This design was run with a modified .lib file in place of the original IHP SG13G2 PDK's. Gate delays, capacitances and power were changed (see the excerpt below), so these are not the results of the original IHP SG13G2. The PDK's .lef, .gds and wire RC files are unchanged.

==> src/rtl/hfg_prefeature_gen_17x17_if.sv <==
// Descriptor, integral-RAM read port and result bundle for the Haar pre-feature generator.
// The slave modport is the generator; the master side drives descriptors and returns RAM data.
interface hfg_prefeature_gen_17x17_if #(
  parameter int unsigned IDATA_W = 17,
  parameter int unsigned OUT_W   = 21
);
  logic               iStart;
  logic [1:0]         iNum_Rect;
  logic [22:0]        iRect0;
  logic [22:0]        iRect1;
  logic [22:0]        iRect2;
  logic               iBank;
  logic               oRd_En;
  logic [9:0]         oRd_Addr;
  logic [IDATA_W-1:0] iRd_Data;
  logic               oBusy;
  logic               oValid;
  logic [OUT_W-1:0]   oPre_Feature;
  logic               oErr;

  modport master (
    output iStart, iNum_Rect, iRect0, iRect1, iRect2, iBank, iRd_Data,
    input  oRd_En, oRd_Addr, oBusy, oValid, oPre_Feature, oErr
  );

  modport slave (
    input  iStart, iNum_Rect, iRect0, iRect1, iRect2, iBank, iRd_Data,
    output oRd_En, oRd_Addr, oBusy, oValid, oPre_Feature, oErr
  );
endinterface

==> src/rtl/hfg_prefeature_gen_17x17.sv <==
// Weighted 2/3-rectangle Haar pre-feature over an 18x18 integral-image window.
// Corner reads go out one per cycle; a tag pipeline lines each returned word up with its sign and weight.
module hfg_prefeature_gen_17x17 #(
  parameter int unsigned IDATA_W = 17,
  parameter int unsigned OUT_W   = 21
) (
  input  logic                       iClk,
  input  logic                       iReset,
  hfg_prefeature_gen_17x17_if.slave  bus
);

  localparam int unsigned ACC_W  = OUT_W + 1;
  localparam int unsigned ADDR_W = 10;
  localparam int unsigned LIN_W  = 9;
  localparam int unsigned IDX_W  = 4;
  localparam int unsigned DIM    = 18;

  typedef struct packed {
    logic [4:0]        x;
    logic [4:0]        y;
    logic [4:0]        w;
    logic [4:0]        h;
    logic signed [2:0] wt;
  } rect_t;

  typedef enum logic [2:0] {S_IDLE, S_CHECK, S_READ, S_DRAIN, S_DONE} state_t;

  state_t                   state_q, state_d;
  rect_t                    rect_q [3];
  rect_t                    rect_d [3];
  logic [1:0]               nrect_q, nrect_d;
  logic                     bank_q, bank_d;
  logic                     err_q, err_d;
  logic [IDX_W-1:0]         idx_q, idx_d;
  logic signed [ACC_W-1:0]  acc_q, acc_d;
  logic                     tag0_neg_q, tag0_neg_d;
  logic signed [2:0]        tag0_wt_q, tag0_wt_d;
  logic                     tag1_vld_q, tag1_neg_q;
  logic signed [2:0]        tag1_wt_q;
  logic                     rd_en_q, rd_en_d;
  logic [ADDR_W-1:0]        rd_addr_q, rd_addr_d;
  logic                     busy_q, busy_d;
  logic                     valid_q, valid_d;
  logic [OUT_W-1:0]         pre_q, pre_d;
  logic                     oerr_q, oerr_d;

  logic [IDATA_W-1:0]       rd_data;
  logic                     desc_bad;
  logic [IDX_W-1:0]         n_reads;
  logic signed [ACC_W-1:0]  data_s, wt_s, term;
  logic                     issue;
  logic [IDX_W-1:0]         issue_idx;
  rect_t                    cur;
  logic [4:0]               row, col;

  function automatic logic rect_bad(input rect_t r);
    return (r.w == 5'd0) || (r.h == 5'd0) ||
           ((6'(r.x) + 6'(r.w)) > 6'd17) || ((6'(r.y) + 6'(r.h)) > 6'd17);
  endfunction

  assign rd_data = bus.iRd_Data;

  // Descriptor check and signed weighted term of the returning word
  always_comb begin
    desc_bad = !((nrect_q == 2'd2) || (nrect_q == 2'd3)) ||
               rect_bad(rect_q[0]) || rect_bad(rect_q[1]) ||
               ((nrect_q == 2'd3) && rect_bad(rect_q[2]));
    n_reads  = (nrect_q == 2'd3) ? IDX_W'(12) : IDX_W'(8);
    data_s   = $signed(ACC_W'(rd_data));
    wt_s     = ACC_W'(tag1_wt_q);
    term     = data_s * wt_s;
  end

  always_comb begin
    state_d    = state_q;
    rect_d     = rect_q;
    nrect_d    = nrect_q;
    bank_d     = bank_q;
    err_d      = err_q;
    idx_d      = idx_q;
    acc_d      = tag1_vld_q ? (tag1_neg_q ? acc_q - term : acc_q + term) : acc_q;
    tag0_neg_d = tag0_neg_q;
    tag0_wt_d  = tag0_wt_q;
    rd_en_d    = 1'b0;
    rd_addr_d  = rd_addr_q;
    valid_d    = 1'b0;
    oerr_d     = 1'b0;
    pre_d      = pre_q;
    issue      = 1'b0;
    issue_idx  = idx_q;

    case (state_q)
      S_IDLE: begin
        if (bus.iStart) begin
          rect_d[0] = rect_t'(bus.iRect0);
          rect_d[1] = rect_t'(bus.iRect1);
          rect_d[2] = rect_t'(bus.iRect2);
          nrect_d   = bus.iNum_Rect;
          bank_d    = bus.iBank;
          state_d   = S_CHECK;
        end
      end
      S_CHECK: begin
        err_d = desc_bad;
        acc_d = '0;
        // A rejected descriptor still spends one DRAIN cycle so both paths share the DONE timing
        if (desc_bad) begin
          state_d = S_DRAIN;
        end else begin
          state_d   = S_READ;
          issue     = 1'b1;
          issue_idx = '0;
        end
      end
      S_READ: begin
        if (idx_q == n_reads) state_d = S_DRAIN;
        else                  issue   = 1'b1;
      end
      S_DRAIN: begin
        state_d = S_DONE;
        valid_d = 1'b1;
        oerr_d  = err_q;
        pre_d   = err_q ? '0 : OUT_W'(acc_d);
      end
      S_DONE:  state_d = S_IDLE;
      default: state_d = S_IDLE;
    endcase

    // Corner order per rectangle: A(y,x) B(y,x+w) C(y+h,x) D(y+h,x+w)
    cur = rect_q[issue_idx[3:2]];
    row = issue_idx[1] ? (cur.y + cur.h) : cur.y;
    col = issue_idx[0] ? (cur.x + cur.w) : cur.x;
    if (issue) begin
      rd_en_d    = 1'b1;
      rd_addr_d  = {bank_q, LIN_W'(row) * LIN_W'(DIM) + LIN_W'(col)};
      tag0_neg_d = issue_idx[0] ^ issue_idx[1];
      tag0_wt_d  = cur.wt;
      idx_d      = issue_idx + IDX_W'(1);
    end

    busy_d = (state_d == S_CHECK) || (state_d == S_READ) || (state_d == S_DRAIN);
  end

  always_ff @(posedge iClk or posedge iReset) begin
    if (iReset) begin
      state_q    <= S_IDLE;
      rect_q     <= '{default: '0};
      nrect_q    <= '0;
      bank_q     <= 1'b0;
      err_q      <= 1'b0;
      idx_q      <= '0;
      acc_q      <= '0;
      tag0_neg_q <= 1'b0;
      tag0_wt_q  <= '0;
      tag1_vld_q <= 1'b0;
      tag1_neg_q <= 1'b0;
      tag1_wt_q  <= '0;
      rd_en_q    <= 1'b0;
      rd_addr_q  <= '0;
      busy_q     <= 1'b0;
      valid_q    <= 1'b0;
      pre_q      <= '0;
      oerr_q     <= 1'b0;
    end else begin
      state_q    <= state_d;
      rect_q     <= rect_d;
      nrect_q    <= nrect_d;
      bank_q     <= bank_d;
      err_q      <= err_d;
      idx_q      <= idx_d;
      acc_q      <= acc_d;
      tag0_neg_q <= tag0_neg_d;
      tag0_wt_q  <= tag0_wt_d;
      tag1_vld_q <= rd_en_q;
      tag1_neg_q <= tag0_neg_q;
      tag1_wt_q  <= tag0_wt_q;
      rd_en_q    <= rd_en_d;
      rd_addr_q  <= rd_addr_d;
      busy_q     <= busy_d;
      valid_q    <= valid_d;
      pre_q      <= pre_d;
      oerr_q     <= oerr_d;
    end
  end

  assign bus.oRd_En       = rd_en_q;
  assign bus.oRd_Addr     = rd_addr_q;
  assign bus.oBusy        = busy_q;
  assign bus.oValid       = valid_q;
  assign bus.oPre_Feature = pre_q;
  assign bus.oErr         = oerr_q;

endmodule
==> src/flat_wrapper.sv <==
// flat-port wrapper written by rule: the top's interface ports become plain ports
module hfg_prefeature_gen_17x17_flat 
#(
  parameter int unsigned IDATA_W = 17,
  parameter int unsigned OUT_W   = 21
)
  (iClk, iReset, bus_iStart, bus_iNum_Rect, bus_iRect0, bus_iRect1, bus_iRect2, bus_iBank, bus_iRd_Data, bus_oRd_En, bus_oRd_Addr, bus_oBusy, bus_oValid, bus_oPre_Feature, bus_oErr);
  hfg_prefeature_gen_17x17_if #(.IDATA_W(IDATA_W), .OUT_W(OUT_W)) bus_i ();
  input  logic iClk;
  input  logic iReset;
  input wire logic [$bits(bus_i.iStart)-1:0] bus_iStart;
  input wire logic [$bits(bus_i.iNum_Rect)-1:0] bus_iNum_Rect;
  input wire logic [$bits(bus_i.iRect0)-1:0] bus_iRect0;
  input wire logic [$bits(bus_i.iRect1)-1:0] bus_iRect1;
  input wire logic [$bits(bus_i.iRect2)-1:0] bus_iRect2;
  input wire logic [$bits(bus_i.iBank)-1:0] bus_iBank;
  input wire logic [$bits(bus_i.iRd_Data)-1:0] bus_iRd_Data;
  output wire logic [$bits(bus_i.oRd_En)-1:0] bus_oRd_En;
  output wire logic [$bits(bus_i.oRd_Addr)-1:0] bus_oRd_Addr;
  output wire logic [$bits(bus_i.oBusy)-1:0] bus_oBusy;
  output wire logic [$bits(bus_i.oValid)-1:0] bus_oValid;
  output wire logic [$bits(bus_i.oPre_Feature)-1:0] bus_oPre_Feature;
  output wire logic [$bits(bus_i.oErr)-1:0] bus_oErr;
  assign bus_i.iStart = bus_iStart;
  assign bus_i.iNum_Rect = bus_iNum_Rect;
  assign bus_i.iRect0 = bus_iRect0;
  assign bus_i.iRect1 = bus_iRect1;
  assign bus_i.iRect2 = bus_iRect2;
  assign bus_i.iBank = bus_iBank;
  assign bus_i.iRd_Data = bus_iRd_Data;
  assign bus_oRd_En = bus_i.oRd_En;
  assign bus_oRd_Addr = bus_i.oRd_Addr;
  assign bus_oBusy = bus_i.oBusy;
  assign bus_oValid = bus_i.oValid;
  assign bus_oPre_Feature = bus_i.oPre_Feature;
  assign bus_oErr = bus_i.oErr;
  hfg_prefeature_gen_17x17 #(.IDATA_W(IDATA_W), .OUT_W(OUT_W)) u_core (.iClk(iClk), .iReset(iReset), .bus(bus_i));
endmodule
==> config.mk <==
export PLATFORM = ihp-sg13g2
export DESIGN_NAME = hfg_prefeature_gen_17x17_flat
export DESIGN_NICKNAME = d
export VERILOG_FILES = /design/src/rtl/hfg_prefeature_gen_17x17_if.sv /design/src/rtl/hfg_prefeature_gen_17x17.sv /design/src/flat_wrapper.sv
export SDC_FILE = /design/constraint.sdc
export NUM_CORES = 1
export LEC_CHECK = 0
export ABC_AREA = 1
export BUFFER_PORTS_ARGS = -buffer_cell sg13g2_buf_1
export CORE_MARGIN = 20
export CORE_UTILIZATION = 28
export DETAILED_ROUTE_END_ITERATION = 6
export GPL_TIMING_DRIVEN = 0
export LIB_FILES = /design/modified/sg13g2_stdcell_typ_1p20V_25C.lib
export SETUP_SLACK_MARGIN = 0.3
export SYNTH_ARGS = -nofsm -noshare
export SYNTH_HDL_FRONTEND = slang
export SYNTH_SLANG_ARGS = --single-unit
==> constraint.sdc <==
create_clock -name iClk -period 8.3 [get_ports iClk]
set_clock_uncertainty 0.1 [all_clocks]
set_input_delay 0.83 -clock iClk [delete_from_list [all_inputs] [get_ports iClk]]
set_output_delay 0.83 -clock iClk [all_outputs]
set_load 0.05 [all_outputs]
==> ihp-sg13g2_excerpts/config.mk <==
# Excerpt of ihp-sg13g2/config.mk
# The design's config.mk overrides what is set with ?=.
export DONT_USE_CELLS += \
sg13g2_lgcp_1 \
sg13g2_sighold \
sg13g2_slgcp_1 \
sg13g2_dfrbp_2
export MIN_ROUTING_LAYER    ?= Metal2
export MAX_ROUTING_LAYER    ?= Metal5
==> ihp-sg13g2_excerpts/tech.lef <==
# Excerpt of ihp-sg13g2/lef/sg13g2_tech.lef
LAYER Metal1
  TYPE ROUTING ;
  DIRECTION HORIZONTAL ;
  PITCH 0.42 ;
  WIDTH 0.16 ;
END Metal1
LAYER Metal2
  TYPE ROUTING ;
  DIRECTION VERTICAL ;
  PITCH 0.48 ;
  WIDTH 0.20 ;
END Metal2
LAYER Metal3
  TYPE ROUTING ;
  DIRECTION HORIZONTAL ;
  PITCH 0.42 ;
  WIDTH 0.20 ;
END Metal3
LAYER Metal4
  TYPE ROUTING ;
  DIRECTION VERTICAL ;
  PITCH 0.48 ;
  WIDTH 0.20 ;
END Metal4
LAYER Metal5
  TYPE ROUTING ;
  DIRECTION HORIZONTAL ;
  PITCH 0.42 ;
  WIDTH 0.20 ;
END Metal5
# Excerpt of ihp-sg13g2/lef/sg13g2_stdcell.lef
SITE CoreSite
  CLASS CORE ;
  SIZE 0.48 BY 3.78 ;
END CoreSite
==> ihp-sg13g2_excerpts/setRC.tcl <==
# Excerpt of ihp-sg13g2/setRC.tcl
# kohm/um and pF/um, for estimates until the routed wires are extracted.
set_layer_rc -layer Metal2 -resistance 2.53519E-03 -capacitance 1.69121E-04
set_layer_rc -layer Metal3 -resistance 1.54329E-03 -capacitance 1.82832E-04
set_layer_rc -layer Metal4 -resistance 6.31424E-04 -capacitance 1.66454E-04
set_layer_rc -layer Metal5 -resistance 6.84051E-04 -capacitance 8.57431E-05
set_wire_rc -signal -resistance 2.07259E-03 -capacitance 1.73072E-04
set_wire_rc -clock -resistance 2.48603E-03 -capacitance 1.44812E-04
==> ihp-sg13g2_excerpts/modified/cells.lib <==
/* modified .lib (not the original values) */
/* Excerpt of the modified library that the flow read. Cells: for some kinds of gate, the type with
   the most total area after synthesis (run 1). Some cells of the worst setup path after synthesis
   (run 1) are included. Delay tables are given for some arcs of that path, cut to the rows and
   columns near its slews and loads. Where several tables fit an arc's edges, the slowest sets its
   delay; tables that set no delay on this path are left out. The other tables are samples, cut to
   their first index points. Other cells, attributes and tables are omitted. */
/* /design/modified/sg13g2_stdcell_typ_1p20V_25C.lib (modified) */
library (sg13g2_stdcell_typ_1p20V_25C) {
  delay_model : table_lookup;
  capacitive_load_unit (1,pf);
  leakage_power_unit : "1pW";
  time_unit : "1ns";
  voltage_unit : "1V";
  input_threshold_pct_fall : 50;
  input_threshold_pct_rise : 50;
  nom_voltage : 1.2;
  output_threshold_pct_fall : 50;
  output_threshold_pct_rise : 50;
  slew_lower_threshold_pct_fall : 20;
  slew_lower_threshold_pct_rise : 20;
  slew_upper_threshold_pct_fall : 80;
  slew_upper_threshold_pct_rise : 80;
  power_lut_template (POWER_7x7ds1) {
    variable_1 : input_transition_time;
    variable_2 : total_output_net_capacitance;
  }
  lu_table_template (TIMING_DELAY_7x7ds1) {
    variable_1 : input_net_transition;
    variable_2 : total_output_net_capacitance;
  }
  power_lut_template (passive_POWER_7x1ds1) {
    variable_1 : input_transition_time;
  }
  cell (sg13g2_a21oi_1) {
    area : 9.072;
    cell_leakage_power : 107.608;
    pin (Y) {
      direction : "output";
      function : "!((A1*A2)+B1)";
      timing () {
        related_pin : "A1";
        timing_sense : negative_unate;
        timing_type : combinational;
        cell_rise (TIMING_DELAY_7x7ds1) {
          index_1 ("0.0186, 0.0966");
          index_2 ("0.001, 0.0234");
          values ( \
            "0.0272079, 0.103648", \
            "0.0421357, 0.122474" \
          );
        }
      }
      internal_power () {
        related_pin : "B1";
        rise_power (POWER_7x7ds1) {
          index_1 ("0.0186, 0.0966");
          index_2 ("0.001, 0.0234, 0.039");
          values ( \
            "0.00125672, 0.00150747, 0.00148434", \
            "0.00122341, 0.00136801, 0.00139492" \
          );
        }
      }
    }
    pin (A1) {
      direction : "input";
      capacitance : 0.0030742;
    }
    pin (A2) {
      direction : "input";
      capacitance : 0.00311048;
    }
    pin (B1) {
      direction : "input";
      capacitance : 0.00293586;
    }
  }
  cell (sg13g2_and2_1) {
    area : 9.072;
    cell_leakage_power : 147.243;
    pin (X) {
      direction : "output";
      function : "(A*B)";
      timing () {
        related_pin : "A";
        timing_sense : positive_unate;
        timing_type : combinational;
        cell_rise (TIMING_DELAY_7x7ds1) {
          index_1 ("0.0186, 0.0966");
          index_2 ("0.001, 0.0234, 0.039");
          values ( \
            "0.0351377, 0.0715935, 0.0947561", \
            "0.0521982, 0.0891699, 0.112292" \
          );
        }
      }
    }
    pin (A) {
      direction : "input";
      capacitance : 0.0031782;
    }
    pin (B) {
      direction : "input";
      capacitance : 0.00317015;
    }
  }
  cell (sg13g2_buf_8) {
    area : 23.5872;
    cell_leakage_power : 602.64;
    pin (X) {
      direction : "output";
      function : "A";
      timing () {
        related_pin : "A";
        timing_sense : positive_unate;
        timing_type : combinational;
        cell_rise (TIMING_DELAY_7x7ds1) {
          index_1 ("0.0186, 0.0966");
          index_2 ("0.001, 0.1872, 0.312");
          values ( \
            "0.0402267, 0.0926719, 0.124256", \
            "0.0674485, 0.12074, 0.152217" \
          );
        }
      }
    }
    pin (A) {
      direction : "input";
      capacitance : 0.0110499;
    }
  }
  cell (sg13g2_dfrbpq_1) {
    area : 48.9888;
    cell_leakage_power : 433.939;
    pin (Q) {
      direction : "output";
      function : "IQ";
      timing () {
        related_pin : "CLK";
        timing_sense : non_unate;
        timing_type : rising_edge;
        cell_rise (TIMING_DELAY_7x7ds1) {
          index_1 ("0.0186, 0.0966");
          index_2 ("0.001, 0.0234");
          values ( \
            "0.101603, 0.144011", \
            "0.126024, 0.168806" \
          );
        }
      }
    }
    pin (CLK) {
      direction : "input";
      capacitance : 0.00351749;
      internal_power () {
        rise_power (passive_POWER_7x1ds1) {
          index_1 ("0.0186, 0.0966");
          values ( \
            "0.00850604, 0.00820859" \
          );
        }
      }
    }
    pin (D) {
      direction : "input";
      capacitance : 0.00180292;
    }
    pin (RESET_B) {
      direction : "input";
      capacitance : 0.00646006;
    }
    ff (IQ,IQN) {
      clear : "RESET_B'";
      clocked_on : "CLK";
      next_state : "D";
    }
  }
  cell (sg13g2_inv_1) {
    area : 5.4432;
    cell_leakage_power : 43.4722;
    pin (Y) {
      direction : "output";
      function : "!(A)";
    }
    pin (A) {
      direction : "input";
      capacitance : 0.0029248;
    }
  }
  cell (sg13g2_inv_2) {
    area : 7.2576;
    pin (Y) {
      direction : "output";
      function : "!(A)";
      timing () {
        related_pin : "A";
        timing_sense : negative_unate;
        timing_type : combinational;
        cell_rise (TIMING_DELAY_7x7ds1) {
          index_1 ("0.0186, 0.0966, 0.174");
          index_2 ("0.001, 0.0468");
          values ( \
            "0.0130537, 0.0615405", \
            "0.0245744, 0.0925027", \
            "0.0301683, 0.116877" \
          );
        }
        cell_fall (TIMING_DELAY_7x7ds1) {
          index_1 ("0.0186, 0.0966");
          index_2 ("0.001, 0.0468, 0.078");
          values ( \
            "0.012631, 0.0523168, 0.0774939", \
            "0.0249792, 0.0855918, 0.113179" \
          );
        }
      }
    }
    pin (A) {
      direction : "input";
      capacitance : 0.00578838;
    }
  }
  cell (sg13g2_mux2_1) {
    area : 18.144;
    cell_leakage_power : 335.021;
    pin (X) {
      direction : "output";
      function : "(!S*A0)+(S*A1)";
      timing () {
        related_pin : "A0";
        timing_sense : positive_unate;
        timing_type : combinational;
        cell_rise (TIMING_DELAY_7x7ds1) {
          index_1 ("0.0186, 0.0966, 0.174");
          index_2 ("0.001, 0.0234");
          values ( \
            "0.0653205, 0.123709", \
            "0.0946831, 0.153347", \
            "0.114664, 0.174066" \
          );
        }
      }
    }
    pin (A0) {
      direction : "input";
      capacitance : 0.00339227;
    }
    pin (A1) {
      direction : "input";
      capacitance : 0.00351922;
    }
    pin (S) {
      direction : "input";
      capacitance : 0.00616138;
    }
  }
  cell (sg13g2_nand2_1) {
    area : 7.2576;
    cell_leakage_power : 117.806;
    pin (Y) {
      direction : "output";
      function : "!(A*B)";
      timing () {
        related_pin : "B";
        timing_sense : negative_unate;
        timing_type : combinational;
        cell_fall (TIMING_DELAY_7x7ds1) {
          index_1 ("0.0186, 0.0966, 0.174");
          index_2 ("0.001, 0.0234, 0.039");
          values ( \
            "0.0262957, 0.0961313, 0.143894", \
            "0.0447708, 0.123795, 0.172146", \
            "0.0554784, 0.147269, 0.198001" \
          );
        }
      }
    }
    pin (A) {
      direction : "input";
      capacitance : 0.00337654;
    }
    pin (B) {
      direction : "input";
      capacitance : 0.0034844;
    }
  }
  cell (sg13g2_nor2_1) {
    area : 7.2576;
    cell_leakage_power : 85.4112;
    pin (Y) {
      direction : "output";
      function : "!(A+B)";
      internal_power () {
        related_pin : "B";
        rise_power (POWER_7x7ds1) {
          index_1 ("0.0186, 0.0966");
          index_2 ("0.001, 0.0234, 0.039");
          values ( \
            "0.00180351, 0.00214083, 0.00214286", \
            "0.00173615, 0.00193633, 0.001965" \
          );
        }
      }
    }
    pin (A) {
      direction : "input";
      capacitance : 0.003588;
    }
    pin (B) {
      direction : "input";
      capacitance : 0.00344449;
    }
  }
  cell (sg13g2_nor2b_2) {
    area : 12.7008;
    pin (Y) {
      direction : "output";
      function : "!(A+!B_N)";
      timing () {
        related_pin : "B_N";
        timing_sense : positive_unate;
        timing_type : combinational;
        cell_rise (TIMING_DELAY_7x7ds1) {
          index_1 ("0.0186, 0.0966");
          index_2 ("0.001, 0.0468");
          values ( \
            "0.0377075, 0.102711", \
            "0.0559603, 0.121021" \
          );
        }
      }
    }
    pin (A) {
      direction : "input";
      capacitance : 0.00669255;
    }
    pin (B_N) {
      direction : "input";
      capacitance : 0.00316295;
    }
  }
  cell (sg13g2_nor3_1) {
    area : 9.072;
    pin (Y) {
      direction : "output";
      function : "!(A+B+C)";
      timing () {
        related_pin : "B";
        timing_sense : negative_unate;
        timing_type : combinational;
        cell_rise (TIMING_DELAY_7x7ds1) {
          index_1 ("0.0186, 0.0966");
          index_2 ("0.001, 0.0234");
          values ( \
            "0.0342378, 0.129679", \
            "0.0463118, 0.143469" \
          );
        }
      }
    }
    pin (A) {
      direction : "input";
      capacitance : 0.00355296;
    }
    pin (B) {
      direction : "input";
      capacitance : 0.00356627;
    }
    pin (C) {
      direction : "input";
      capacitance : 0.00342054;
    }
  }
  cell (sg13g2_o21ai_1) {
    area : 9.072;
    cell_leakage_power : 139.304;
    pin (Y) {
      direction : "output";
      function : "!((A1+A2)*B1)";
      timing () {
        related_pin : "A1";
        timing_sense : negative_unate;
        timing_type : combinational;
        cell_rise (TIMING_DELAY_7x7ds1) {
          index_1 ("0.0186, 0.0966");
          index_2 ("0.001, 0.0234, 0.039");
          values ( \
            "0.0414417, 0.138649, 0.20521", \
            "0.0591159, 0.15874, 0.225477" \
          );
        }
      }
    }
    pin (A1) {
      direction : "input";
      capacitance : 0.00337155;
    }
    pin (A2) {
      direction : "input";
      capacitance : 0.0033406;
    }
    pin (B1) {
      direction : "input";
      capacitance : 0.00320963;
    }
  }
  cell (sg13g2_or2_1) {
    area : 9.072;
    cell_leakage_power : 78.1286;
    pin (X) {
      direction : "output";
      function : "(A+B)";
      timing () {
        related_pin : "A";
        timing_sense : positive_unate;
        timing_type : combinational;
        cell_rise (TIMING_DELAY_7x7ds1) {
          index_1 ("0.0186, 0.0966, 0.174");
          index_2 ("0.001, 0.0234, 0.039");
          values ( \
            "0.0326927, 0.0709578, 0.0961489", \
            "0.0542476, 0.0928162, 0.118038", \
            "0.0681483, 0.107221, 0.132419" \
          );
        }
      }
    }
    pin (A) {
      direction : "input";
      capacitance : 0.00343156;
    }
    pin (B) {
      direction : "input";
      capacitance : 0.003193;
    }
  }
  cell (sg13g2_xnor2_1) {
    area : 14.5152;
    cell_leakage_power : 229.825;
    pin (Y) {
      direction : "output";
      function : "!(A^B)";
    }
    pin (A) {
      direction : "input";
      capacitance : 0.00640884;
    }
    pin (B) {
      direction : "input";
      capacitance : 0.00580067;
    }
  }
  cell (sg13g2_xor2_1) {
    area : 14.5152;
    pin (X) {
      direction : "output";
      function : "(A^B)";
      timing () {
        related_pin : "A";
        timing_sense : positive_unate;
        timing_type : combinational;
        when : "!B";
        cell_fall (TIMING_DELAY_7x7ds1) {
          index_1 ("0.0186, 0.0966, 0.174");
          index_2 ("0.001, 0.0234, 0.039");
          values ( \
            "0.0543473, 0.0924978, 0.114454", \
            "0.0722808, 0.11106, 0.133126", \
            "0.0843343, 0.124188, 0.146406" \
          );
        }
      }
    }
    pin (A) {
      direction : "input";
      capacitance : 0.00654961;
    }
    pin (B) {
      direction : "input";
      capacitance : 0.0058546;
    }
  }
}
(results with the modified .lib)
---- The excerpt's cells in the synthesized netlist (run 1) ----
instances and area
  cell type                      count  area (um^2)
  dfrbpq_1                       143    7005.4
  nor2_1                         416    3019.2
  nor3_1                         121    1097.7
  a21oi_1                        113    1025.1
  inv_1                          187    1017.9
  xnor2_1                        58     841.9
  mux2_1                         41     743.9
  nand2_1                        50     362.9
  xor2_1                         19     275.8
  nor2b_2                        20     254.0
  buf_8                          8      188.7
  and2_1                         20     181.4
  inv_2                          14     101.6
  o21ai_1                        9      81.6
  or2_1                          3      27.2
  types not in the excerpt (20)  287    3087.0
  total                          1509   19311.3

---- Cell delays on the worst setup path before layout (run 1) ----
Ideal clock, no wire load.
launch
  kind .................................... input-to-reg
  input arrival ........................... 0.8300 ns
arcs
  cell type        arc       edges         input transition (ns)  fanout  load (pF)  arc delay (ns)  output arrival (ns)
  inv_1            A -> Y    rise -> fall  0.0000                 2       0.0129     0.0289          0.8589
  nor2_2           B -> Y    fall -> rise  0.0302                 2       0.0097     0.0295          0.8884
  inv_1            A -> Y    rise -> fall  0.0285                 2       0.0102     0.0329          0.9213
  o21ai_1          A1 -> Y   fall -> rise  0.0282                 3       0.0104     0.0846          1.0059
  nand2_1          B -> Y    rise -> fall  0.0856                 1       0.0064     0.0608          1.0667
  nor3_2           C -> Y    fall -> rise  0.0410                 2       0.0127     0.0510          1.1177
  nor2_2           B -> Y    rise -> fall  0.0562                 3       0.0159     0.0259          1.1436
  xor2_1           A -> X    fall -> fall  0.0186                 2       0.0129     0.0746          1.2182
  nor2b_2          A -> Y    fall -> rise  0.0591                 2       0.0068     0.0285          1.2467
  nor2b_2          B_N -> Y  rise -> rise  0.0254                 2       0.0094     0.0513          1.2980
  inv_2            A -> Y    rise -> fall  0.0305                 1       0.0064     0.0196          1.3176
  nor2_2           B -> Y    fall -> rise  0.0133                 2       0.0068     0.0225          1.3401
  [10 not listed]  n/a       n/a           n/a                    n/a     n/a        n/a             n/a
  nor2_1           B -> Y    rise -> fall  0.0283                 1       0.0064     0.0182          1.8064
  nor2_2           B -> Y    fall -> rise  0.0184                 2       0.0103     0.0285          1.8348
  nor3_2           C -> Y    rise -> fall  0.0299                 4       0.0210     0.0239          1.8588
  nor2_2           A -> Y    fall -> rise  0.0265                 2       0.0065     0.0280          1.8868
  inv_1            A -> Y    rise -> fall  0.0217                 1       0.0068     0.0252          1.9120
  nor3_2           B -> Y    fall -> rise  0.0202                 4       0.0174     0.0664          1.9784
  nor3_1           C -> Y    rise -> fall  0.0687                 2       0.0071     0.0270          2.0054
  nor3_1           B -> Y    fall -> rise  0.0229                 1       0.0035     0.0457          2.0511
  nor2b_1          A -> Y    rise -> fall  0.0406                 2       0.0072     0.0211          2.0723
  nor3_1           B -> Y    fall -> rise  0.0174                 1       0.0069     0.0591          2.1314
  nor2b_2          A -> Y    rise -> fall  0.0601                 1       0.0057     0.0180          2.1494
  inv_2            A -> Y    fall -> rise  0.0128                 1       0.0018     0.0130          2.1624
end of the path
  data arrival time ....................... 2.1624 ns
  required time ........................... 8.1275 ns
  path slack .............................. 5.9651 ns

(results with the modified .lib)
==> flow_results.xml, run 1 <==
<?xml version="1.0" encoding="UTF-8"?>
<metrics>
  <group name="logic_synthesis">
    <metric name="postSynthAreaPerCell" unit="sq um">12.8</metric>
    <metric name="ys_types" unit="">35</metric>
    <metric name="synthesis.nets" unit="">1601</metric>
    <metric name="synth_warnings" unit="">1</metric>
    <metric name="synth.ff_latch_count" unit="">143</metric>
    <metric name="netlist_instances" unit="">1509</metric>
    <metric name="mappedNetlistArea" unit="sq um">19300</metric>
    <metric name="synth_top_flop_cell" unit="">dfrbpq_1</metric>
    <metric name="seq_area_frac_synth" unit="">0.363</metric>
  </group>
  <group name="critical_path">
    <metric name="crit_path_top_delay_cell" unit="">dfrbpq_1</metric>
    <metric name="worstPathRequired" unit="ns">8.41</metric>
    <metric name="reg2reg_to" unit="">u_core.bus.oRd_Addr[8]</metric>
    <metric name="path_class" unit="">register to register</metric>
    <metric name="critical_path.startpoint_type" unit="">register</metric>
    <metric name="worstSetupEndpointType" unit="">register</metric>
    <metric name="crit_path_max_incr_delay" unit="ns">0.14</metric>
    <metric name="crit_arrival" unit="ns">2.48</metric>
    <metric name="r2r-start" unit="">u_core.rect_q[55]</metric>
    <metric name="ff2ff_setup_slack" unit="ns">5.94</metric>
    <metric name="rr_worst_depth" unit="">35</metric>
    <metric name="timing.critical_path.mode_cell" unit="">nor2_1</metric>
    <metric name="critical_path_peak_fanout" unit="">8</metric>
  </group>
  <group name="clocking">
    <metric name="cts_setup_buffers" unit="">0</metric>
    <metric name="cts-root-buf" unit="">buf_8</metric>
    <metric name="cts_tree" unit="">built</metric>
    <metric name="clkSlewWorstSetupHoldPaths" unit="ns">0.02</metric>
    <metric name="num_clock_sinks" unit="">143</metric>
    <metric name="cts_buffer_depth" unit="">3</metric>
    <metric name="clk-insertion-delay-late" unit="ns">0.29</metric>
    <metric name="clock_buffers_created_by_tritoncts" unit="">49</metric>
    <metric name="postCtsHoldBufs" unit="">0</metric>
    <metric name="cts_repair_resize_count" unit="">0</metric>
    <metric name="h-tree-depth" unit="">5</metric>
  </group>
  <group name="placement">
    <metric name="buffer_ports.inserted" unit="">126</metric>
    <metric name="place.gp.congestion" unit="">0.541</metric>
    <metric name="cell_count_after_placement" unit="">1699</metric>
    <metric name="detailedPlacementHpwl" unit="microns">38000</metric>
  </group>
  <group name="floorplanning">
    <metric name="n_tap_cell" unit="">0</metric>
    <metric name="die_w" unit="microns">303</metric>
    <metric name="dieHeight" unit="microns">303</metric>
    <metric name="dieArea" unit="sq um">91600</metric>
    <metric name="number_of_cell_rows" unit="">68</metric>
    <metric name="i_o_pin_cnt" unit="">127</metric>
    <metric name="initial_core_util" unit="">0.287</metric>
    <metric name="design.core.area" unit="sq um">67400</metric>
  </group>
  <group name="final_layout">
    <metric name="finish.net_count" unit="">1842</metric>
    <metric name="layout-drive-gt1-share" unit="">0.117</metric>
    <metric name="antenna-diode-count" unit="">0</metric>
    <metric name="multi_input_comb_area" unit="sq um">10600</metric>
    <metric name="final_cell_count_no_fill" unit="">1763</metric>
    <metric name="fillers" unit="">4444</metric>
    <metric name="seq_area" unit="sq um">7010</metric>
    <metric name="syn_to_final_growth" unit="%">15.6</metric>
  </group>
  <group name="sta">
    <metric name="rsz0062_at_grt" unit="">no</metric>
    <metric name="finalHoldViolCount" unit="">0</metric>
    <metric name="maxSlewViolCount" unit="">0</metric>
    <metric name="setup-tns-final" unit="ns">0</metric>
    <metric name="period_share" unit="">0.285</metric>
    <metric name="fanout_violations" unit="">1</metric>
    <metric name="max_slew_margin" unit="">0.892</metric>
    <metric name="timing_worst_slew_pin_value" unit="ns">0.270</metric>
    <metric name="clock.fmax" unit="MHz">423</metric>
    <metric name="report.final.setup_viol" unit="">0</metric>
    <metric name="post-route-min-period" unit="ns">2.36</metric>
  </group>
  <group name="hold_path">
    <metric name="hold_crit_depth" unit="">0</metric>
    <metric name="hp-class" unit="">register to register</metric>
    <metric name="min_delay_worst_endpoint" unit="">u_core.tag1_wt_q[1]</metric>
    <metric name="worst_hold_startpoint" unit="">u_core.tag0_wt_q[1]</metric>
  </group>
  <group name="job">
    <metric name="timing.max_cap.violations" unit="">0</metric>
  </group>
  <group name="grt">
    <metric name="maximum_number_of_pins_on_one_net_before_global_route_repair" unit="">17</metric>
    <metric name="grt_pass1_wl" unit="microns">70500</metric>
    <metric name="via_count_of_the_first_global_routing_pass" unit="">10450</metric>
    <metric name="antenna_found_initial" unit="">0</metric>
    <metric name="track_usage" unit="">0.0655</metric>
    <metric name="remaining_overflow_grt" unit="">0</metric>
  </group>
  <group name="detailed_routing">
    <metric name="antenna_left" unit="">0</metric>
    <metric name="final_routed_drc_violation_total" unit="">0</metric>
    <metric name="dr.pass1.iters" unit="">4</metric>
    <metric name="via_count" unit="">10403</metric>
    <metric name="routed_wirelength" unit="microns">45500</metric>
    <metric name="routed_wire_length_per_instance" unit="microns">25.8</metric>
    <metric name="avgViaCountPerCell" unit="">5.90</metric>
    <metric name="dr.first_iter.drc_count" unit="">589</metric>
  </group>
  <group name="run_status">
    <metric name="violated_checks" unit="">fanout limit</metric>
    <metric name="status" unit="">finished, violations left</metric>
  </group>
</metrics>
-- through the flow --
step           area, sq um  hold WS (ns)   util  setup WS, ns
6_report             22300        0.0327  0.332          5.94
5_1_grt              22300        0.0328  0.332          5.72
4_1_cts              22300        0.0320  0.332          5.97
3_5_place_dp         20700        0.0289  0.307          5.67
3_3_place_gp         20200        0.0271  0.300          4.38
2_1_floorplan        19300        0.0246      -          5.11
-- kinds of logic after synthesis --
logic type / synth area share
buf+inv: 0.0865
xor+xnor: 0.0579
flops: 0.363
mux: 0.0385
simple gates: 0.371
compound gates: 0.0837
-- metal layers --
| layer | wire length, microns | track usage | vias up |
|---|---|---|---|
| Metal1 | - | - | 5404 |
| Metal2 | 23800 | 0.164 | 4755 |
| Metal3 | 20100 | 0.103 | 244 |
| Metal4 | 1630 | 0.00106 | 0 |
| Metal5 | 0 | 0 | - |
-- sequential cells by signal, indices dropped and copies added, names as in the netlist --
| signal | cells |
|---|---|
| u_core.rect_q | 69 |
| u_core.acc_q | 21 |
| u_core.bus.oPre_Feature | 21 |
| u_core.bus.oRd_Addr | 10 |
| u_core.idx_q | 4 |
| u_core.state_q | 3 |
| u_core.tag0_wt_q | 3 |
| u_core.tag1_wt_q | 3 |
| u_core.nrect_q | 2 |
| u_core.bank_q | 1 |
| u_core.bus.oBusy | 1 |
| u_core.bus.oErr | 1 |
| u_core.bus.oRd_En | 1 |
| u_core.err_q | 1 |
| u_core.tag1_neg_q | 1 |
| u_core.tag1_vld_q | 1 |
-- cell type report --
cell class,instances,share of cell area
Multi-Input combinational cell,1120,0.476
Buffer,42,0.0226
Timing Repair Buffer,190,0.0617
Inverter,204,0.0522
Clock buffer,64,0.0734
Sequential cell,143,0.314
-- cell usage after synthesis (6+ instances only) --
library cell  count  area share
buf_8             8      0.0098
nor4_1            8      0.0045
nand2_1          50       0.019
nor3_1          121       0.057
buf_1            25      0.0094
mux2_1           41       0.039
dfrbpq_1        143        0.36
nor2_2           51       0.029
inv_1           187       0.053
xnor2_1          58       0.044
xor2_1           19       0.014
a22oi_1          30       0.017
nor3_2           26       0.022
a21oi_1         113       0.053
inv_2            14      0.0053
nand2b_1         12      0.0056
nor2b_2          20       0.013
nor2_1          416        0.16
o21ai_1           9      0.0042
a221oi_1          6      0.0045
nand3_1          11      0.0052
and2_1           20      0.0094
nor2b_1          87       0.041
-- critical path, delay by kind of cell, from the launching register on --
family	cells	cell delay (ns)
XOR/XNOR	2	0.15
buffers and inverters	9	0.69
flip-flops	1	0.14
AND/OR/NAND/NOR	17	0.79
AO/OA/AOI/OAI	7	0.39
-- how the worst max path moves through the flow --
stage,end,slack (ns),cells past startpoint,start
detailed placement,u_core.bus.oPre_Feature[19],5.67,33,bus_iRd_Data[1]
global placement,u_core.rect_q[15],4.38,2,iReset
floorplan,u_core.acc_q[0],5.11,1,iReset
CTS,u_core.bus.oPre_Feature[19],5.97,33,bus_iRd_Data[1]
finish,u_core.bus.oRd_Addr[8],5.94,35,u_core.rect_q[55]
global route,u_core.bus.oRd_Addr[6],5.72,34,u_core.rect_q[29]
-- cell usage in the layout, fill, tap and decap left out --
| master | instances |
|---|---|
| inv_8 | 2 |
| xor2_1 | 19 |
| mux2_1 | 41 |
| or2_1 | 3 |
| nor3_2 | 26 |
| inv_2 | 14 |
| nor2b_1 | 87 |
| and3_1 | 4 |
| buf_8 | 41 |
| o21ai_1 | 9 |
| nor4_1 | 8 |
| nand2b_1 | 12 |
| xnor2_1 | 58 |
| nand2_1 | 50 |
| buf_16 | 17 |
| a21o_1 | 2 |
| nand3_1 | 11 |
| nand2_2 | 5 |
| nor4_2 | 1 |
| inv_4 | 1 |
| a22oi_1 | 30 |
| a21oi_2 | 5 |
| nor2_1 | 416 |
| and2_1 | 20 |
| nor2_2 | 51 |
| a21oi_1 | 113 |
| dfrbpq_1 | 143 |
| buf_2 | 20 |
| buf_1 | 215 |
| buf_4 | 3 |
| nor3_1 | 121 |
| nor2b_2 | 20 |
| a221oi_1 | 6 |
| inv_1 | 187 |
| nand4_1 | 2 |
Power of run 1 is not shown: default switching activity piles up to over one toggle a cycle in this logic, so the estimate is an artifact.
==> run 2, diff against run 1 <==
==> constraint.sdc (replaced) <==
create_clock -name iClk -period 2.1 [get_ports iClk]
set_clock_uncertainty 0.1 [all_clocks]
set_input_delay 0.21 -clock iClk [delete_from_list [all_inputs] [get_ports iClk]]
set_output_delay 0.21 -clock iClk [all_outputs]
set_load 0.05 [all_outputs]
(results with the modified .lib)
==> flow_results.xml, run 2 (same netlist as run 1, synthesis figures left out) <==
<?xml version="1.0" encoding="UTF-8"?>
<metrics>
  <group name="run_status">
    <metric name="status" unit="">finished, violations left</metric>
    <metric name="violated_checks" unit="">fanout limit</metric>
  </group>
  <group name="clocking">
    <metric name="cts-root-buf" unit="">buf_8</metric>
    <metric name="clock_buffers_created_by_tritoncts" unit="">49</metric>
    <metric name="clkSlewWorstSetupHoldPaths" unit="ns">0.02</metric>
    <metric name="h-tree-depth" unit="">5</metric>
    <metric name="cts_buffer_depth" unit="">3</metric>
    <metric name="num_clock_sinks" unit="">143</metric>
    <metric name="clk-insertion-delay-late" unit="ns">0.28</metric>
    <metric name="cts_tree" unit="">built</metric>
  </group>
  <group name="critical_path">
    <metric name="critical_path_peak_fanout" unit="">7</metric>
    <metric name="path_class" unit="">register to register</metric>
    <metric name="crit_arrival" unit="ns">2.04</metric>
    <metric name="worstPathRequired" unit="ns">2.21</metric>
    <metric name="timing.critical_path.mode_cell" unit="">buf_1</metric>
    <metric name="buf_inv_on_cp" unit="">14</metric>
    <metric name="worstSetupEndpointType" unit="">register</metric>
    <metric name="worst_path_dominant_cell_family" unit="">simple AND/OR/NAND/NOR gates</metric>
    <metric name="crit_path_top_delay_cell" unit="">dfrbpq_2</metric>
    <metric name="critical_path.startpoint_type" unit="">register</metric>
    <metric name="crit_path_max_incr_delay" unit="ns">0.16</metric>
  </group>
  <group name="sta">
    <metric name="timing_worst_slew_pin_value" unit="ns">0.253</metric>
    <metric name="fanout_violations" unit="">1</metric>
    <metric name="maxSlewViolCount" unit="">0</metric>
    <metric name="clock.fmax" unit="MHz">519</metric>
    <metric name="report.final.setup_viol" unit="">0</metric>
    <metric name="period_share" unit="">0.918</metric>
    <metric name="post-route-min-period" unit="ns">1.93</metric>
    <metric name="max_slew_margin" unit="">0.899</metric>
    <metric name="finalHoldViolCount" unit="">0</metric>
    <metric name="rsz0062_at_grt" unit="">yes</metric>
    <metric name="setup-tns-final" unit="ns">0</metric>
  </group>
  <group name="grt">
    <metric name="track_usage" unit="">0.0700</metric>
    <metric name="via_count_of_the_first_global_routing_pass" unit="">11230</metric>
    <metric name="antenna_found_initial" unit="">0</metric>
    <metric name="grt_pass1_wl" unit="microns">76000</metric>
    <metric name="maximum_number_of_pins_on_one_net_before_global_route_repair" unit="">17</metric>
    <metric name="remaining_overflow_grt" unit="">0</metric>
  </group>
  <group name="final_layout">
    <metric name="finish.net_count" unit="">2048</metric>
    <metric name="layout-drive-gt1-share" unit="">0.211</metric>
    <metric name="largest-register" unit="">u_core.rect_q</metric>
    <metric name="layout_commonest_cell" unit="">nor2_1</metric>
    <metric name="final_cell_count_no_fill" unit="">1969</metric>
    <metric name="final_cell_mix" unit="">362 x nor2_1, 313 x buf_1, 176 x inv_1, 116 x dfrbpq_1, 105 x nor2_2</metric>
    <metric name="fillers" unit="">4246</metric>
    <metric name="syn_to_final_growth" unit="%">33.9</metric>
    <metric name="antenna-diode-count" unit="">0</metric>
    <metric name="largest_register_ffs" unit="">69</metric>
  </group>
  <group name="placement">
    <metric name="buffer_ports.inserted" unit="">126</metric>
    <metric name="detailedPlacementHpwl" unit="microns">38000</metric>
    <metric name="place.gp.congestion" unit="">0.539</metric>
    <metric name="cell_count_after_placement" unit="">1701</metric>
  </group>
  <group name="detailed_routing">
    <metric name="antenna_left" unit="">0</metric>
    <metric name="avgViaCountPerCell" unit="">5.76</metric>
    <metric name="dr.pass1.iters" unit="">5</metric>
    <metric name="dr.first_iter.drc_count" unit="">675</metric>
    <metric name="routed_wirelength" unit="microns">50100</metric>
    <metric name="via_count" unit="">11335</metric>
    <metric name="final_routed_drc_violation_total" unit="">0</metric>
    <metric name="routed_wire_length_per_instance" unit="microns">25.5</metric>
  </group>
  <group name="floorplanning">
    <metric name="number_of_cell_rows" unit="">68</metric>
    <metric name="dieHeight" unit="microns">303</metric>
    <metric name="initial_core_util" unit="">0.287</metric>
    <metric name="n_tap_cell" unit="">0</metric>
    <metric name="die_w" unit="microns">303</metric>
    <metric name="i_o_pin_cnt" unit="">127</metric>
    <metric name="dieArea" unit="sq um">91600</metric>
    <metric name="design.core.area" unit="sq um">67400</metric>
  </group>
  <group name="hold_path">
    <metric name="hp-class" unit="">register to register</metric>
  </group>
  <group name="job">
    <metric name="timing.max_cap.violations" unit="">0</metric>
  </group>
</metrics>
## run 2: changes by cell type in the layout (fill, tap and decap cells not counted), sizes merged
| cell | change |
|---|---|
| buf | +134 |
| dlygate4sd3 | +72 |
## run 2: area by class of cell
class | instances | area (sq um) | share of cell area
clock buffers | 64 | 1640 | 0.0634
flip-flops and latches | 143 | 7050 | 0.273
repair buffers | 396 | 3990 | 0.154
multi-input cells | 1120 | 11300 | 0.438
plain buffers | 42 | 637 | 0.0246
inverters | 204 | 1200 | 0.0465
## run 2: worst paths after layout
| check | startpoint | to | slack, ns | cells after the start |
|---|---|---|---|---|
| max | u_core.tag1_wt_q[2] | u_core.bus.oPre_Feature[12] | 0.17 | 39 |
| min | u_core.tag0_wt_q[1] | u_core.tag1_wt_q[1] | 0.03 | 0 |
| max reg2reg | u_core.tag1_wt_q[2] | u_core.bus.oPre_Feature[12] | 0.17 | 39 |
| min reg2reg | u_core.tag0_wt_q[1] | u_core.tag1_wt_q[1] | 0.03 | 0 |
| max in group asynchronous | iReset | u_core.rect_q[38] | 1.05 | 7 |
| min in group asynchronous | iReset | u_core.bus.oRd_Addr[8] | 0.24 | 4 |
## run 2: layer usage
| layer | global-route usage | routed length (microns) | vias to the layer above |
|---|---|---|---|
| Metal1 | - | - | 5807 |
| Metal2 | 0.180 | 26800 | 5182 |
| Metal3 | 0.105 | 20800 | 346 |
| Metal4 | 0.00310 | 2530 | 0 |
| Metal5 | 0 | 0 | - |
## run 2: what timing repair did
action / in CTS / in global routing
pin swaps: 70 / 46
setup endpoints to repair: 26 / 38
hold buffers: 72 / 0
endpoints found under the hold margin: 72 / 0
resized for setup: 154 / 95
setup buffers: 94 / 38
## run 2: through the flow
stage               setup WS, ns  area (sq um)   util  hold slack (ns)
finish                     0.172         25900  0.384           0.0295
floorplan                  0.385         19300      -           0.0246
detailed placement        -0.203         20700  0.307           0.0279
global placement           0.127         20200  0.300           0.0273
global route              0.0135         25900  0.384           0.0352
CTS                        0.202         25000  0.371           0.0300
Power of run 2 is left out for the same reason.
==> run 3, diff against run 2 <==
--- a/config.mk
+++ b/config.mk
@@ -5,14 +5,16 @@
 export SDC_FILE = /design/constraint.sdc
 export NUM_CORES = 1
 export LEC_CHECK = 0
-export ABC_AREA = 1
+export ABC_AREA = 0
 export BUFFER_PORTS_ARGS = -buffer_cell sg13g2_buf_1
 export CORE_MARGIN = 20
 export CORE_UTILIZATION = 28
 export DETAILED_ROUTE_END_ITERATION = 6
 export GPL_TIMING_DRIVEN = 0
 export LIB_FILES = /design/modified/sg13g2_stdcell_typ_1p20V_25C.lib
+export PLACE_DENSITY = 0.46
 export SETUP_SLACK_MARGIN = 0.3
 export SYNTH_ARGS = -nofsm -noshare
 export SYNTH_HDL_FRONTEND = slang
 export SYNTH_SLANG_ARGS = --single-unit
+export TNS_END_PERCENT = 30
(results with the modified .lib)
==> flow_results.xml, run 3 <==
<?xml version="1.0" encoding="UTF-8"?>
<metrics>
  <group name="detailed_routing">
    <metric name="routed_wirelength" unit="microns">66700</metric>
    <metric name="via_count" unit="">13909</metric>
    <metric name="dr.pass1.iters" unit="">4</metric>
    <metric name="final_routed_drc_violation_total" unit="">0</metric>
    <metric name="antenna_left" unit="">0</metric>
    <metric name="routed-wl-metal3" unit="microns">26300</metric>
    <metric name="routed_wire_length_per_instance" unit="microns">30.0</metric>
    <metric name="dr.first_iter.drc_count" unit="">800</metric>
    <metric name="metal2Wirelength" unit="microns">37700</metric>
    <metric name="avgViaCountPerCell" unit="">6.25</metric>
    <metric name="wl_metal4" unit="microns">2610</metric>
  </group>
  <group name="job">
    <metric name="timing.max_cap.violations" unit="">0</metric>
  </group>
  <group name="clocking">
    <metric name="clkSlewWorstSetupHoldPaths" unit="ns">0.02</metric>
    <metric name="clk-insertion-delay-late" unit="ns">0.22</metric>
    <metric name="h-tree-depth" unit="">5</metric>
    <metric name="cts_tree" unit="">built</metric>
    <metric name="cts-root-buf" unit="">buf_16</metric>
    <metric name="clock_buffers_created_by_tritoncts" unit="">49</metric>
    <metric name="num_clock_sinks" unit="">143</metric>
    <metric name="cts_buffer_depth" unit="">3</metric>
  </group>
  <group name="logic_synthesis">
    <metric name="postSynthAreaPerCell" unit="sq um">13.5</metric>
    <metric name="mappedNetlistArea" unit="sq um">23500</metric>
    <metric name="seq_area_frac_synth" unit="">0.298</metric>
    <metric name="synth_top_flop_cell" unit="">dfrbpq_1</metric>
    <metric name="ys_types" unit="">38</metric>
    <metric name="yosysTopAreaCell" unit="">dfrbpq_1</metric>
    <metric name="synth_warnings" unit="">1</metric>
    <metric name="synthesis.nets" unit="">1829</metric>
    <metric name="netlist.area_leader.share" unit="">0.298</metric>
    <metric name="yosysMostFrequentCell" unit="">nand2_1</metric>
    <metric name="synth_area_leaders" unit="">dfrbpq_1 30%, mux2_1 7.2%, nand2_1 6.2%</metric>
    <metric name="netlist_instances" unit="">1737</metric>
    <metric name="synth.top_cells.by_count" unit="">200 x nand2_1, 144 x o21ai_1, 143 x dfrbpq_1</metric>
    <metric name="synth.ff_latch_count" unit="">143</metric>
  </group>
  <group name="critical_path">
    <metric name="critical_path.startpoint_type" unit="">register</metric>
    <metric name="crit_path_max_incr_delay" unit="ns">0.13</metric>
    <metric name="worstPathRequired" unit="ns">2.14</metric>
    <metric name="timing.critical_path.mode_cell" unit="">buf_1</metric>
    <metric name="crit_arrival" unit="ns">2.58</metric>
    <metric name="critical_path_peak_fanout" unit="">8</metric>
    <metric name="path_class" unit="">register to register</metric>
    <metric name="crit_path_top_delay_cell" unit="">dfrbpq_2</metric>
    <metric name="worstSetupEndpointType" unit="">register</metric>
    <metric name="buf_inv_on_cp" unit="">22</metric>
    <metric name="worst_path_dominant_cell_family" unit="">buffers and inverters</metric>
  </group>
  <group name="sta">
    <metric name="clock.fmax" unit="MHz">393</metric>
    <metric name="maxSlewViolCount" unit="">0</metric>
    <metric name="fanout_violations" unit="">1</metric>
    <metric name="max_slew_margin" unit="">0.896</metric>
    <metric name="finalHoldViolCount" unit="">0</metric>
    <metric name="rsz0062_at_grt" unit="">yes</metric>
    <metric name="finalWorstSetupSlack" unit="ns">-0.444</metric>
    <metric name="report.final.setup_viol" unit="">27</metric>
    <metric name="post-route-min-period" unit="ns">2.54</metric>
    <metric name="whs" unit="ns">0.0298</metric>
    <metric name="timing_worst_slew_pin_value" unit="ns">0.262</metric>
    <metric name="setup-tns-final" unit="ns">-7.27</metric>
    <metric name="period_share" unit="">1.21</metric>
  </group>
  <group name="final_layout">
    <metric name="fin_area" unit="sq um">30700</metric>
    <metric name="layout_commonest_cell" unit="">buf_1</metric>
    <metric name="layout-drive-gt1-share" unit="">0.141</metric>
    <metric name="syn_to_final_growth" unit="%">31.0</metric>
    <metric name="fillers" unit="">5353</metric>
    <metric name="finish.net_count" unit="">2304</metric>
    <metric name="final_cell_mix" unit="">402 x buf_1, 186 x nand2_1, 144 x o21ai_1, 135 x dfrbpq_1, 130 x nor2_1</metric>
    <metric name="largest-register" unit="">u_core.rect_q</metric>
    <metric name="final_cell_count_no_fill" unit="">2225</metric>
    <metric name="antenna-diode-count" unit="">0</metric>
    <metric name="largest_register_ffs" unit="">69</metric>
  </group>
  <group name="floorplanning">
    <metric name="die_w" unit="microns">330</metric>
    <metric name="number_of_cell_rows" unit="">75</metric>
    <metric name="dieArea" unit="sq um">109000</metric>
    <metric name="design.core.area" unit="sq um">81900</metric>
    <metric name="dieHeight" unit="microns">330</metric>
    <metric name="n_tap_cell" unit="">0</metric>
    <metric name="i_o_pin_cnt" unit="">127</metric>
    <metric name="initial_core_util" unit="">0.287</metric>
  </group>
  <group name="placement">
    <metric name="detailedPlacementHpwl" unit="microns">52300</metric>
    <metric name="place.gp.congestion" unit="">0.503</metric>
    <metric name="cell_count_after_placement" unit="">1955</metric>
    <metric name="buffer_ports.inserted" unit="">122</metric>
    <metric name="cell_area_after_placement" unit="sq um">25100</metric>
  </group>
  <group name="grt">
    <metric name="track_usage" unit="">0.0799</metric>
    <metric name="grt_pass1_wl" unit="microns">101000</metric>
    <metric name="maximum_number_of_pins_on_one_net_before_global_route_repair" unit="">17</metric>
    <metric name="remaining_overflow_grt" unit="">0</metric>
    <metric name="grt_util_metal3" unit="">0.115</metric>
    <metric name="globalRoutemetal2Util" unit="">0.211</metric>
    <metric name="via_count_of_the_first_global_routing_pass" unit="">13933</metric>
    <metric name="antenna_found_initial" unit="">0</metric>
    <metric name="grt-busiest-layer" unit="">Metal2</metric>
    <metric name="groute.layer.metal4.usage" unit="">0.00448</metric>
  </group>
  <group name="run_status">
    <metric name="violated_checks" unit="">fanout limit, setup timing</metric>
    <metric name="status" unit="">finished, violations left</metric>
  </group>
  <group name="hold_path">
    <metric name="hp-class" unit="">register to register</metric>
  </group>
</metrics>
run 3: cell types whose count changed after synthesis, sizes merged, moves of 59 or more:
cell,change
buf,+160
inv,-152
nand2,+152
nand3,+59
nor2,-333
nor2b,-83
nor3,-99
o21ai,+135
run 3: metrics by stage:
step / setup WS [ns] / utilization
after floorplan: -0.243 / -
after global placement: -0.573 / 0.297
after detailed placement: -0.894 / 0.306
after CTS: -0.423 / 0.369
after global routing: -0.598 / 0.375
final: -0.444 / 0.375
run 3: logic make-up after synthesis:
logic type,synth area share
AND/OR/NAND/NOR,0.288
AO/OA/AOI/OAI,0.157
buffers and inverters,0.0950
XOR/XNOR,0.0884
flip-flops,0.298
multiplexers,0.0727
run 3: final cells by class:
| type | instances | area [sq um] | share of cell area |
|---|---|---|---|
| buffer | 202 | 2320 | 0.0755 |
| clock buffer | 64 | 2360 | 0.0767 |
| inverter | 52 | 307 | 0.00997 |
| multi-input combinational | 1340 | 14500 | 0.471 |
| sequential | 143 | 7020 | 0.228 |
| timing repair buffer | 424 | 4250 | 0.138 |
run 3: routing by layer:
layer	part of all wire	vias to the layer above
Metal4	0.039	2
Metal5	0.00048	-
Metal2	0.57	6447
Metal3	0.39	358
Metal1	-	7102
run 3: final timing paths:
check | endpoint | slack [ns] | cells after the start | start
worst max-delay path | u_core.bus.oPre_Feature[10] | -0.44 | 37 | u_core.tag1_wt_q[1]
worst min-delay path | u_core.tag1_vld_q | 0.03 | 0 | u_core.bus.oRd_En
worst max register to register | u_core.bus.oPre_Feature[10] | -0.44 | 37 | u_core.tag1_wt_q[1]
worst min register to register | u_core.tag1_vld_q | 0.03 | 0 | u_core.bus.oRd_En
max in group asynchronous | u_core.rect_q[17] | 1.02 | 6 | iReset
min in group asynchronous | u_core.rect_q[22] | 0.23 | 3 | iReset
run 3: what timing repair did:
item                                    in CTS  in global routing
pin swaps                                  104                 43
resized for setup                          177                 48
cloned                                       0                  0
setup buffers                              140                 16
endpoints found under the setup margin      46                 49
hold endpoints to repair                    45                  5
hold buffers                                45                  5
Power of run 3 is left out for the same reason.
